File: src/rtl/mem_lsu_stage.sv
// MEM pipeline stage: captures one instruction from EX, runs at most one data-bus
// transaction for loads/stores, and hands the result to WB under valid/ready.
module mem_lsu_stage #(
    parameter int XLEN = 32
) (
    input  logic            clk,
    input  logic            rst,
    input  logic            mem_flush_i,
    input  logic            EX_valid_i,
    output logic            MEM_ready_o,
    output logic            MEM_valid_o,
    input  logic            WB_ready_i,
    input  logic [XLEN-1:0] ex_pc_i,
    input  logic [XLEN-1:0] ex_result_i,
    input  logic [XLEN-1:0] ex_store_data_i,
    input  logic            ex_load_i,
    input  logic            ex_store_i,
    input  logic [1:0]      ex_size_i,
    input  logic            ex_unsigned_i,
    input  logic            ex_rd_wen_i,
    input  logic [4:0]      ex_rd_idx_i,
    input  logic            ex_csr_wen_i,
    input  logic [11:0]     ex_csr_idx_i,
    output logic            dbus_req_o,
    output logic            dbus_we_o,
    output logic [XLEN-1:0] dbus_addr_o,
    output logic [XLEN-1:0] dbus_wdata_o,
    output logic [3:0]      dbus_wstrb_o,
    input  logic            dbus_gnt_i,
    input  logic            dbus_rvalid_i,
    input  logic            dbus_err_i,
    input  logic [XLEN-1:0] dbus_rdata_i,
    output logic [XLEN-1:0] MEM_pc_o,
    output logic            MEM_rd_wen_o,
    output logic [4:0]      MEM_rd_idx_o,
    output logic [XLEN-1:0] MEM_fwd_data_o,
    output logic            MEM_csr_wen_o,
    output logic [11:0]     MEM_csr_idx_o,
    output logic            MEM_ld_misalign_o,
    output logic            MEM_st_misalign_o,
    output logic            MEM_ld_bus_err_o,
    output logic            MEM_st_bus_err_o
);

    // state | meaning
    // IDLE  | nothing held (or waiting for the next capture)
    // REQ   | dbus_req_o asserted, waiting for gnt
    // WAIT  | granted, waiting for rvalid (read data or write ack)
    // DONE  | result offered to WB
    // DRAIN | flushed after grant, swallowing the outstanding response
    typedef enum logic [2:0] {
        S_IDLE  = 3'd0,
        S_REQ   = 3'd1,
        S_WAIT  = 3'd2,
        S_DONE  = 3'd3,
        S_DRAIN = 3'd4
    } state_t;

    state_t state, state_nxt, cap_state;
    logic   data_valid, data_valid_nxt;

    logic [XLEN-1:0] pc_q, res_q, sdata_q, rdata_q;
    logic            load_q, store_q, uns_q, rd_wen_q, csr_wen_q;
    logic [1:0]      size_q;
    logic [4:0]      rd_idx_q;
    logic [11:0]     csr_idx_q;
    logic            ld_mis_q, st_mis_q, err_q;

    logic            ex_mem_op, ex_misalign;
    logic            busy, capture, wb_accept;
    logic            ld_err, st_err, any_exc;
    logic [XLEN-1:0] ld_shift, ld_data, st_wdata;
    logic [3:0]      st_wstrb;

    assign ex_mem_op   = ex_load_i | ex_store_i;
    assign ex_misalign = ex_mem_op &&
                         (((ex_size_i == 2'd1) && ex_result_i[0]) ||
                          ((ex_size_i == 2'd2) && (ex_result_i[1:0] != 2'b00)));
    assign cap_state   = (ex_mem_op && !ex_misalign) ? S_REQ : S_DONE;

    assign busy      = data_valid && ((state == S_REQ) || (state == S_WAIT) || (state == S_DRAIN));
    assign capture   = MEM_ready_o && EX_valid_i;
    assign wb_accept = MEM_valid_o && WB_ready_i;

    always_ff @(posedge clk) begin
        if (rst) begin
            state      <= S_IDLE;
            data_valid <= 1'b0;
        end else begin
            state      <= state_nxt;
            data_valid <= data_valid_nxt;
        end
    end

    always_comb begin
        state_nxt      = state;
        data_valid_nxt = data_valid;
        if (mem_flush_i) begin
            // A granted request still owes us a response, so it must be drained.
            case (state)
                S_REQ: begin
                    if (dbus_gnt_i) begin
                        state_nxt = S_DRAIN;
                    end else begin
                        state_nxt      = S_IDLE;
                        data_valid_nxt = 1'b0;
                    end
                end
                S_WAIT: state_nxt = S_DRAIN;
                S_DRAIN: begin
                    if (dbus_rvalid_i) begin
                        state_nxt      = S_IDLE;
                        data_valid_nxt = 1'b0;
                    end
                end
                default: begin
                    state_nxt      = S_IDLE;
                    data_valid_nxt = 1'b0;
                end
            endcase
        end else begin
            case (state)
                S_IDLE: begin
                    if (capture) begin
                        state_nxt      = cap_state;
                        data_valid_nxt = 1'b1;
                    end else if (MEM_ready_o) begin
                        data_valid_nxt = 1'b0;
                    end
                end
                S_REQ: begin
                    if (dbus_gnt_i) state_nxt = S_WAIT;
                end
                S_WAIT: begin
                    if (dbus_rvalid_i) state_nxt = S_DONE;
                end
                S_DONE: begin
                    if (wb_accept) begin
                        if (capture) begin
                            state_nxt      = cap_state;
                            data_valid_nxt = 1'b1;
                        end else begin
                            state_nxt      = S_IDLE;
                            data_valid_nxt = 1'b0;
                        end
                    end
                end
                S_DRAIN: begin
                    if (dbus_rvalid_i) begin
                        state_nxt      = S_IDLE;
                        data_valid_nxt = 1'b0;
                    end
                end
                default: begin
                    state_nxt      = S_IDLE;
                    data_valid_nxt = 1'b0;
                end
            endcase
        end
    end

    always_ff @(posedge clk) begin
        if (rst) begin
            pc_q      <= '0;
            res_q     <= '0;
            sdata_q   <= '0;
            rdata_q   <= '0;
            load_q    <= 1'b0;
            store_q   <= 1'b0;
            uns_q     <= 1'b0;
            size_q    <= 2'd0;
            rd_wen_q  <= 1'b0;
            rd_idx_q  <= 5'd0;
            csr_wen_q <= 1'b0;
            csr_idx_q <= 12'd0;
            ld_mis_q  <= 1'b0;
            st_mis_q  <= 1'b0;
            err_q     <= 1'b0;
        end else if (capture) begin
            pc_q      <= ex_pc_i;
            res_q     <= ex_result_i;
            sdata_q   <= ex_store_data_i;
            rdata_q   <= '0;
            load_q    <= ex_load_i;
            store_q   <= ex_store_i;
            uns_q     <= ex_unsigned_i;
            size_q    <= ex_size_i;
            rd_wen_q  <= ex_rd_wen_i;
            rd_idx_q  <= ex_rd_idx_i;
            csr_wen_q <= ex_csr_wen_i;
            csr_idx_q <= ex_csr_idx_i;
            ld_mis_q  <= ex_load_i && ex_misalign;
            st_mis_q  <= ex_store_i && ex_misalign;
            err_q     <= 1'b0;
        end else if ((state == S_WAIT) && dbus_rvalid_i && !mem_flush_i) begin
            rdata_q <= dbus_rdata_i;
            err_q   <= dbus_err_i;
        end
    end

    // Lane select by byte offset; the half case is aligned so the same shift works.
    assign ld_shift = rdata_q >> {res_q[1:0], 3'b000};

    always_comb begin
        ld_data  = rdata_q;
        st_wdata = sdata_q;
        st_wstrb = 4'hF;
        case (size_q)
            2'd0: begin
                ld_data  = {{24{~uns_q & ld_shift[7]}}, ld_shift[7:0]};
                st_wdata = {4{sdata_q[7:0]}};
                st_wstrb = 4'b0001 << res_q[1:0];
            end
            2'd1: begin
                ld_data  = {{16{~uns_q & ld_shift[15]}}, ld_shift[15:0]};
                st_wdata = {2{sdata_q[15:0]}};
                st_wstrb = 4'b0011 << {res_q[1], 1'b0};
            end
            default: begin
                ld_data  = rdata_q;
                st_wdata = sdata_q;
                st_wstrb = 4'hF;
            end
        endcase
    end

    assign ld_err  = load_q & err_q;
    assign st_err  = store_q & err_q;
    assign any_exc = ld_mis_q | st_mis_q | ld_err | st_err;

    always_comb begin
        MEM_ready_o = !mem_flush_i && !busy && (!data_valid || WB_ready_i);
        MEM_valid_o = data_valid && (state == S_DONE) && !mem_flush_i;

        dbus_req_o   = data_valid && (state == S_REQ);
        dbus_we_o    = dbus_req_o && store_q;
        dbus_addr_o  = dbus_req_o ? {res_q[XLEN-1:2], 2'b00} : '0;
        dbus_wdata_o = (dbus_req_o && store_q) ? st_wdata : '0;
        dbus_wstrb_o = (dbus_req_o && store_q) ? st_wstrb : 4'h0;

        MEM_pc_o          = data_valid ? pc_q : '0;
        MEM_rd_wen_o      = data_valid && rd_wen_q && !any_exc;
        MEM_rd_idx_o      = data_valid ? rd_idx_q : 5'd0;
        MEM_fwd_data_o    = data_valid ? (load_q ? ld_data : res_q) : '0;
        MEM_csr_wen_o     = data_valid && csr_wen_q;
        MEM_csr_idx_o     = data_valid ? csr_idx_q : 12'd0;
        MEM_ld_misalign_o = data_valid && ld_mis_q;
        MEM_st_misalign_o = data_valid && st_mis_q;
        MEM_ld_bus_err_o  = data_valid && ld_err;
        MEM_st_bus_err_o  = data_valid && st_err;
    end

endmodule
File: config.mk
export PLATFORM = asap7
export DESIGN_NAME = mem_lsu_stage
export DESIGN_NICKNAME = d
export VERILOG_FILES = /design/src/rtl/mem_lsu_stage.sv
export SDC_FILE = /design/constraint.sdc
export NUM_CORES = 1
export LEC_CHECK = 0
export ABC_AREA = 0
export BUFFER_PORTS_ARGS = -buffer_cell BUFx2_ASAP7_75t_R
export CAP_MARGIN = 20
export CORE_MARGIN = 0.5
export CORE_UTILIZATION = 40
export CORNER = WC
export CTS_BUF_LIST = BUFx16f_ASAP7_75t_R
export CTS_CLUSTER_DIAMETER = 10
export DETAILED_ROUTE_END_ITERATION = 6
export HOLD_SLACK_MARGIN = 10.0
export PLACE_DENSITY = 0.79
export REMOVE_ABC_BUFFERS = 1
export SLEW_MARGIN = 20
export SYNTH_ARGS = -nofsm -noshare
export SYNTH_HDL_FRONTEND = slang
export SYNTH_SLANG_ARGS = --single-unit
File: constraint.sdc
# times in ps, capacitances in fF
create_clock -name clk -period 450 [get_ports clk]
set_input_delay 67.5 -clock clk [delete_from_list [all_inputs] [get_ports clk]]
set_output_delay 67.5 -clock clk [all_outputs]
set_load 1 [all_outputs]
==> flow_metrics.py, run 1 <==
metrics = {
    "logic_synthesis": {
        "syn-cell-area_sq_um": 139,
        "synth.avg_cell_area_sq_um": 0.125,
        "yosys.area.top_type": "DFFHQNx1",
        "yosysTopAreaCellShare": 0.334,
        "synthCells": 1109,
        "synth_flop_cell": "DFFHQNx1",
        "yosysUniqueCellTypes": 32,
        "ys_seq_area_frac": 0.334,
        "ys_ff_latch": 159,
        "synth_area_leaders": "DFFHQNx1, OA211x2, NAND2x1, BUFx2, BUFx3",
        "async_flop_share": 0,
        "yosysMostFrequentCell": "OA211x2",
        "netlist_top_cells_count": "OA211x2, NAND2x1, DFFHQNx1",
        "yosys_warnings": 1,
    },
    "layout": {
        "n_antenna_cell": 0,
        "fillerInstances": 1510,
        "layout-drive-gt1-share": 0.664,
        "fin_cells": 1486,
        "final_nets": 1498,
        "area_delta_synth_final_pct": 32.6,
        "fin_area_sq_um": 184,
    },
    "sta": {
        "fmax_mhz": 1700,
        "tns_ps": -12067,
        "drv_slew": 0,
        "finalHoldViolations": 0,
        "relSlewSlack": 0.221,
        "setup_viol": 258,
        "timing.final.ws_setup_ps": -138,
        "clock_skew_ps": 5.56,
        "finalCriticalPeriod_ps": 588,
        "post-route-period-util": 1.31,
        "whs_ps": 31.1,
        "worstMarginPinSlew_ps": 249,
        "rsz0062_at_grt": "true",
    },
    "floorplan": {
        "fp.dieArea_sq_um": 385,
        "io-pin-count": 319,
        "core-area_sq_um": 341,
        "initial_core_util": 0.407,
        "rows": 68,
        "die-width_um": 19.6,
        "die_h_um": 19.6,
    },
    "route": {
        "drtAntennaViolNets": 0,
        "via_per_inst": 7.45,
        "dr.pass1.iters": 4,
        "vias": 11100,
        "wl_per_cell_um": 2.60,
        "first_iter_violations": 219,
        "wl_mm": 3.87,
        "drc_errors": 0,
    },
    "global_route": {
        "first_global_vias": 10400,
        "grt_max_degree": 122,
        "grt_pass1_wl_mm": 5.58,
        "grt_usage": 0.116,
        "grt-ovfl-total": 0,
    },
    "worst_setup_path": {
        "worstPathCellList": "BUFx3 -> OA211x2 -> AO21x1 -> OA211x2 -> NOR2x2 -> BUFx6f -> AOI221x1 -> BUFx3",
        "crit_arrival_ps": 521,
        "cp_max_fo": 6,
        "max_stage_delay_ps": 104,
        "critPathLaunchType": "flop",
        "critical_path_required_ps": 383,
        "cp-end-kind": "output pin",
        "slowest_stage": "DFFHQNx1",
        "crit_family": "compound AO/OA/AOI/OAI gates",
        "critPathKind": "reg -> out",
        "critPathBufInv": 3,
    },
    "pwr": {
        "pwr-share-seq": 0.384,
        "swShare": 0.269,
        "p_clk_frac": 0.387,
        "p_int_uw": 734,
        "p_per_area_nw_per_um2": 5480,
        "cellLeakagePower_nw": 2930,
        "irDropWorstVdd_v": 0.00346,
        "comb_power_share": 0.228,
        "p_sw_uw": 271,
    },
    "clock_network": {
        "cts_buffer_depth": 2,
        "clkSinkCount": 159,
        "cts_htree_levels": 4,
        "root_buffer": "BUFx16f",
        "insertion_delay_ps": 82,
        "clk_pin_slew_ps": 18,
        "cts_tree": "done",
        "cts_hold_buf": 0,
        "cts_buffers": 17,
    },
    "placement": {
        "dpl_cell_area_sq_um": 151,
        "io_buffers": 316,
        "dp.final_hpwl_mm": 2.47,
        "dp_cells": 1380,
        "place_congestion": 0.577,
    },
    "run_status": {
        "failed_checks": "setup timing",
        "status": "finished, violations left",
    },
    "min_path": {
        "hold_class": "in -> reg",
    },
    "flow_run": {
        "max_cap_viol_count": 0,
    },
}
layout make-up:
| type | count | area (sq um) | share of cell area |
|---|---|---|---|
| Clock buffer | 20 | 6.42 | 0.0349 |
| Clock inverter | 11 | 0.729 | 0.00396 |
| Inverter | 44 | 2.22 | 0.0120 |
| Multi-Input combinational cell | 635 | 73.0 | 0.397 |
| Sequential cell | 159 | 46.4 | 0.252 |
| Tap cell | 136 | 3.97 | 0.0216 |
| Tie cell | 2 | 0.0875 | 0.000475 |
| Timing Repair Buffer | 479 | 51.1 | 0.278 |
metrics by stage:
stage,util,setup slack (ps),power (mW)
detailed placement,0.442,-53.6,0.560
global route,0.540,-152,1.03
floorplan,-,-1113,0.516
global placement,0.442,-41.4,0.557
CTS,0.519,-131,0.987
finish,0.540,-138,1.01
per-layer routing:
layer	wire length, um	vias to the layer above	global-route usage	share of wire
M1	-	4087	-	-
M2	1400	5905	0.261	0.36
M3	1790	896	0.217	0.46
M4	509	174	0.0541	0.13
M5	168	2	0.0350	0.043
M6	0	0	0	0
M7	0	-	0	0
layout by cell type, fill, tap and decap left out, drive strengths merged:
| master | netlist | layout |
|---|---|---|
| AO221 | 8 | 8 |
| AO32 | 1 | 1 |
| OA22 | 7 | 7 |
| AOI21 | 8 | 8 |
| AND3 | 3 | 3 |
| AOI221 | 24 | 24 |
| AND5 | 2 | 2 |
| AO21 | 23 | 23 |
| NOR2 | 82 | 82 |
| INV | 44 | 55 |
| OR3 | 11 | 11 |
| OA21 | 14 | 14 |
| AND4 | 2 | 2 |
| NAND2 | 162 | 162 |
| OAI22 | 8 | 8 |
| TIELO | 1 | 2 |
| AND2 | 27 | 27 |
| XOR2 | 1 | 1 |
| BUF | 270 | 499 |
| AOI211 | 8 | 8 |
| OR4 | 4 | 4 |
| OA211 | 192 | 192 |
| OR2 | 46 | 46 |
| AOI22 | 1 | 1 |
| DFFHQN | 159 | 159 |
| OAI21 | 1 | 1 |
power by group through the flow:
stage | Sequential (mW) | Clock [mW] | Combinational (mW)
finish | 0.388 | 0.390 | 0.230
global route | 0.389 | 0.402 | 0.239
CTS | 0.384 | 0.392 | 0.212
detailed placement | 0.391 | 0 | 0.169
global placement | 0.391 | 0 | 0.167
floorplan | 0.398 | 0 | 0.118
cell families (layout without fill, tap and decap cells):
| family | Yosys count | in the layout | share of synthesized area |
|---|---|---|---|
| buffers and inverters | 314 | 554 | 0.183 |
| AND/OR/NAND/NOR | 339 | 339 | 0.216 |
| flip-flops | 159 | 159 | 0.334 |
| other | 1 | 2 | 0.000315 |
| XOR/XNOR | 1 | 1 | 0.00116 |
| AO/OA/AOI/OAI | 295 | 295 | 0.265 |
final timing paths:
path	endpoint	start	slack [ps]	depth (start not counted)
worst max-delay path	MEM_fwd_data_o[23]	res_q[1]	-138	8
worst min register to register	st_mis_q	st_mis_q	111	2
worst min-delay path	st_mis_q	rst	31	2
worst max register to register	res_q[19]	data_valid	-66	10
sequential cells by signal (all words and copies together) (netlist names):
name,flops
csr_idx_q,12
ld_mis_q,1
csr_wen_q,1
uns_q,1
data_valid,1
err_q,1
rd_idx_q,5
res_q,32
store_q,1
pc_q,32
load_q,1
rd_wen_q,1
sdata_q,32
size_q,2
st_mis_q,1
rdata_q,32
state,3
what timing repair did:
item	in CTS	in global routing
cloned	31	5
setup endpoints to repair	247	271
pin swaps	25	26
setup buffers	34	22
resized for setup	329	143
No activity file was read; power rests on OpenSTA's default activity.
==> run 2, diff against run 1 <==
- CTS_BUF_LIST: BUFx16f_ASAP7_75t_R -> BUFx4_ASAP7_75t_R
- SKIP_LAST_GASP: unset -> 1
==> flow_metrics.py, run 2 (synthesized netlist as in run 1, its figures left out) <==
metrics = {
    "run_status": {
        "status": "finished, violations left",
        "failed_checks": "setup timing",
    },
    "worst_setup_path": {
        "cp-end-kind": "output pin",
        "crit_arrival_ps": 568,
        "critPathBufInv": 3,
        "cp_max_fo": 6,
        "critical_path_required_ps": 383,
        "slowest_stage": "DFFHQNx1",
        "crit_top_cell": "OA211x2",
        "max_stage_delay_ps": 111,
        "worstPathCellList": "BUFx3 -> OA211x2 -> AO21x1 -> OA211x2 -> NOR2x2 -> BUFx4f -> AOI221x1 -> BUFx2",
        "critPathKind": "reg -> out",
        "crit_family": "compound AO/OA/AOI/OAI gates",
        "critPathLaunchType": "flop",
    },
    "clock_network": {
        "cts_htree_levels": 4,
        "clkSinkCount": 159,
        "cts_buffers": 17,
        "clk_pin_slew_ps": 43,
        "cts_tree": "done",
        "cts_buffer_depth": 2,
        "root_buffer": "BUFx4",
        "insertion_delay_ps": 113,
    },
    "floorplan": {
        "initial_core_util": 0.407,
        "rows": 68,
        "core-area_sq_um": 341,
        "die_h_um": 19.6,
        "fp.dieArea_sq_um": 385,
        "io-pin-count": 319,
        "die-width_um": 19.6,
    },
    "sta": {
        "finalCriticalPeriod_ps": 636,
        "setup_viol": 315,
        "clock_skew_ps": 7.48,
        "worstMarginPinSlew_ps": 243,
        "relSlewSlack": 0.242,
        "fmax_mhz": 1570,
        "timing.final.ws_setup_ps": -186,
        "post-route-period-util": 1.41,
        "finalHoldViolations": 0,
        "drv_slew": 0,
        "rsz0062_at_grt": "true",
    },
    "layout": {
        "fin_cells": 1651,
        "layout_commonest_cell": "BUFx2",
        "fin_area_sq_um": 198,
        "area_delta_synth_final_pct": 42.4,
        "final_cell_mix": "BUFx2, OA211x2, DFFHQNx1",
        "final_nets": 1663,
        "postLayoutCoreUtil": 0.579,
        "n_antenna_cell": 0,
        "layout-drive-gt1-share": 0.733,
    },
    "pwr": {
        "p_int_uw": 579,
        "p_sw_uw": 266,
        "pwr-share-seq": 0.455,
        "irDropWorstVdd_v": 0.00172,
        "p_clk_frac": 0.228,
        "cellLeakagePower_nw": 3170,
        "p_per_area_nw_per_um2": 4290,
        "swShare": 0.313,
        "comb_power_share": 0.317,
    },
    "route": {
        "wl_per_cell_um": 2.60,
        "drc_errors": 0,
        "vias": 12100,
        "via_per_inst": 7.33,
        "first_iter_violations": 281,
        "drtAntennaViolNets": 0,
        "dr.pass1.iters": 4,
        "wl_mm": 4.30,
    },
    "global_route": {
        "grt_pass1_wl_mm": 6.13,
        "first_global_vias": 11400,
        "grt-ovfl-total": 0,
        "grt_max_degree": 122,
        "grt_usage": 0.127,
    },
    "flow_run": {
        "max_cap_viol_count": 0,
    },
    "placement": {
        "place_ws_ps": -53.6,
        "io_buffers": 316,
        "dp_cells": 1380,
        "dpl_cell_area_sq_um": 151,
        "dp.final_hpwl_mm": 2.47,
        "place_congestion": 0.577,
    },
    "min_path": {
        "hold_class": "in -> reg",
    },
}
[run 2: layout make-up]
type / instances / area, sq um
multi-input combinational: 635 / 75.9
fill: 1390 / 143
inverter: 44 / 2.25
clock buffer: 19 / 1.94
clock inverter: 12 / 0.904
tap: 136 / 3.97
tie: 2 / 0.0875
sequential: 159 / 46.4
timing repair buffer: 644 / 66.2
[run 2: timing repair]
action / CTS / global route
setup buffers: 40 / 28
gates resized for setup: 382 / 226
endpoints found under the setup margin: 266 / 315
hold buffers: 141 / 3
hold endpoints to repair: 141 / 3
pin swaps: 27 / 21
cloned: 34 / 8
[run 2: final timing paths]
path / start / end / slack (ps) / depth (start not counted)
hold / removal: ex_pc_i[16] / pc_q[16] / 22 / 3
hold reg to reg: rd_wen_q / rd_wen_q / 119 / 2
setup / recovery: res_q[1] / MEM_fwd_data_o[24] / -186 / 8
setup reg to reg: data_valid / rd_idx_q[2] / -98 / 13
[run 2: power by group through the flow]
stage,Sequential [mW],Combinational [mW],Clock (mW)
floorplan,0.398,0.118,0
global placement,0.391,0.167,0
detailed placement,0.391,0.169,0
CTS,0.380,0.236,0.191
global route,0.387,0.278,0.201
finish,0.385,0.269,0.193
[run 2: per-layer routing]
| metal | GRT usage | wire (um) | vias to the layer above | part of all wire |
|---|---|---|---|---|
| M1 | - | - | 4417 | - |
| M2 | 0.283 | 1500 | 6400 | 0.35 |
| M3 | 0.257 | 2100 | 1084 | 0.49 |
| M4 | 0.0470 | 539 | 206 | 0.13 |
| M5 | 0.0332 | 161 | 2 | 0.037 |
| M6 | 0 | 0 | 0 | 0 |
| M7 | 0 | 0 | - | 0 |
[run 2: stage by stage]
step | TNS (ps) | total power, mW | hold slack, ps
detailed placement | -2255 | 0.560 | 111
global placement | -1469 | 0.557 | 111
floorplan | -226361 | 0.516 | 58.8
finish | -24736 | 0.847 | 21.8
global route | -29721 | 0.865 | 11.0
CTS | -28032 | 0.807 | 14.7
[run 2: worst register-to-register path: stages (launching register included)]
cell and delay (ps):
DFFHQNx3 116, BUFx6f 37, BUFx12f 28, BUFx12f 27, OR4x1 58, AND4x2 37, BUFx6f 28, NAND2x2 22
BUFx6f 37, BUFx6f 29, BUFx12f 28, BUFx12f 32, NAND2x1 13, OA211x2 55
==> run 3, diff against run 2 <==
- CTS_BUF_LIST: BUFx4_ASAP7_75t_R -> unset
- SKIP_LAST_GASP: 1 -> unset
==> flow_metrics.py, run 3 (synthesized netlist as in run 1, its figures left out) <==
metrics = {
    "layout": {
        "area_delta_synth_final_pct": 48.2,
        "fin_cells": 1749,
        "final_cell_mix": "BUFx2, OA211x2, DFFHQNx1",
        "layout-drive-gt1-share": 0.727,
        "n_antenna_cell": 0,
        "final_nets": 1761,
        "layout_commonest_cell": "BUFx2",
        "fin_area_sq_um": 206,
    },
    "pwr": {
        "p_per_area_nw_per_um2": 4860,
        "cellLeakagePower_nw": 3300,
        "power_uw": 999,
        "irDropWorstVdd_v": 0.00249,
    },
    "worst_setup_path": {
        "critPathLaunchType": "flop",
        "critical_path_required_ps": 383,
        "critPathKind": "reg -> out",
        "cp_max_fo": 6,
        "max_stage_delay_ps": 105,
        "crit_path_start": "res_q[1]",
        "r2r_start": "data_valid",
        "slowest_stage": "DFFHQNx1",
        "crit_arrival_ps": 578,
        "rrSetupSlack_ps": -88,
        "worstPathCellList": "BUFx3 -> OA211x2 -> AO21x1 -> OA211x2 -> NOR2x2 -> BUFx6f -> AOI221x1 -> BUFx3",
        "cp-end-kind": "output pin",
    },
    "min_path": {
        "hold_path_startpoint": "ex_pc_i[3]",
        "hold_class": "in -> reg",
    },
    "route": {
        "wl_mm": 4.57,
        "dr.pass1.iters": 4,
        "via_per_inst": 7.29,
        "drc_errors": 0,
        "first_iter_violations": 267,
        "wl_per_cell_um": 2.62,
        "drtAntennaViolNets": 0,
        "vias": 12800,
    },
    "run_status": {
        "failed_checks": "setup timing",
        "status": "finished, violations left",
    },
    "sta": {
        "setup_viol": 314,
        "clock_skew_ps": 7.45,
        "relSlewSlack": 0.616,
        "worstMarginPinSlew_ps": 123,
        "fmax_mhz": 1550,
        "timing.final.ws_setup_ps": -196,
        "finalHoldViolations": 0,
        "post-route-period-util": 1.43,
        "finalCriticalPeriod_ps": 646,
        "rsz0062_at_grt": "true",
        "drv_slew": 0,
    },
    "flow_run": {
        "max_cap_viol_count": 0,
    },
    "clock_network": {
        "cts_buffer_depth": 2,
        "insertion_delay_ps": 126,
        "clkSinkCount": 159,
        "cts_tree": "done",
        "root_buffer": "BUFx4",
        "cts_htree_levels": 4,
        "cts_buffers": 17,
        "clk_pin_slew_ps": 25,
    },
    "global_route": {
        "grt_pass1_wl_mm": 6.09,
        "grt_max_degree": 122,
        "grt-ovfl-total": 0,
        "first_global_vias": 11400,
        "grt_usage": 0.126,
    },
    "floorplan": {
        "io-pin-count": 319,
        "initial_core_util": 0.407,
        "die_h_um": 19.6,
        "rows": 68,
        "fp.dieArea_sq_um": 385,
        "core-area_sq_um": 341,
        "die-width_um": 19.6,
    },
    "placement": {
        "dp_cells": 1380,
        "dpl_cell_area_sq_um": 151,
        "dp.final_hpwl_mm": 2.47,
        "io_buffers": 316,
        "place_congestion": 0.577,
    },
}
## run 3: changes by cell type in the layout (fill, tap and decap cells not counted), moves of 3 or more
cell     previous run  this run
INVx4               4         1
NAND2x2            72        28
NOR2x2             63        72
NAND2x1            90       134
BUFx3             138       146
BUFx10              0        18
NOR2x1             19        10
INVx2               8         3
BUFx24              0         3
BUFx12f            64        59
BUFx2             372       464
BUFx4              19         2
## run 3: layout make-up
type / count / area (sq um)
multi-input cells: 635 / 73.8
fillers: 1369 / 135
tie cells: 2 / 0.0875
flip-flops and latches: 159 / 46.4
well taps: 136 / 3.97
clock inverters: 4 / 0.350
repair buffers: 742 / 73.1
inverters: 44 / 2.29
clock buffers: 27 / 5.58
## run 3: critical path: cells and delay by family, from the launching register on
kind | cells | cell delay [ps]
AO/OA/AOI/OAI | 4 | 181
buffers and inverters | 3 | 130
flip-flops | 1 | 105
AND/OR/NAND/NOR | 1 | 31
## run 3: path summary, 6_finish.rpt
| check | endpoint | depth (start not counted) |
|---|---|---|
| worst max register to register | pc_q[9] | 11 |
| worst min register to register | rd_wen_q | 2 |
| worst min-delay path | pc_q[3] | 3 |
| worst max-delay path | MEM_fwd_data_o[19] | 8 |
## run 3: per-layer routing
metal	global-route usage	vias up	routed length (um)
M2	0.277	6767	1550
M6	0	0	0
M7	0	-	0
M5	0.0355	2	182
M3	0.251	1147	2270
M4	0.0520	222	564
M1	-	4613	-
## run 3: metrics by stage
stage | hold WS, ps | setup TNS, ps | setup WS, ps | util
floorplan | 58.8 | -226361 | -1113 | -
global placement | 111 | -1469 | -41.4 | 0.442
detailed placement | 111 | -2255 | -53.6 | 0.442
CTS | 10.2 | -25754 | -179 | 0.548
global route | 7.64 | -27663 | -213 | 0.603
finish | 18.3 | -22960 | -196 | 0.603
## run 3: report_power, final
part / internal, mW / total (mW) / leakage, nW / switching [mW]
clock: 0.206 / 0.338 / 121 / 0.133
combinational: 0.157 / 0.274 / 2750 / 0.114
sequential: 0.360 / 0.387 / 432 / 0.0269
## run 3: repair_timing
item | CTS | global route
gates resized for setup | 363 | 224
hold endpoints to repair | 143 | 101
setup buffers | 34 | 35
pin swaps | 27 | 28
endpoints found under the setup margin | 266 | 315
cloned | 29 | 13
hold buffers | 142 | 101
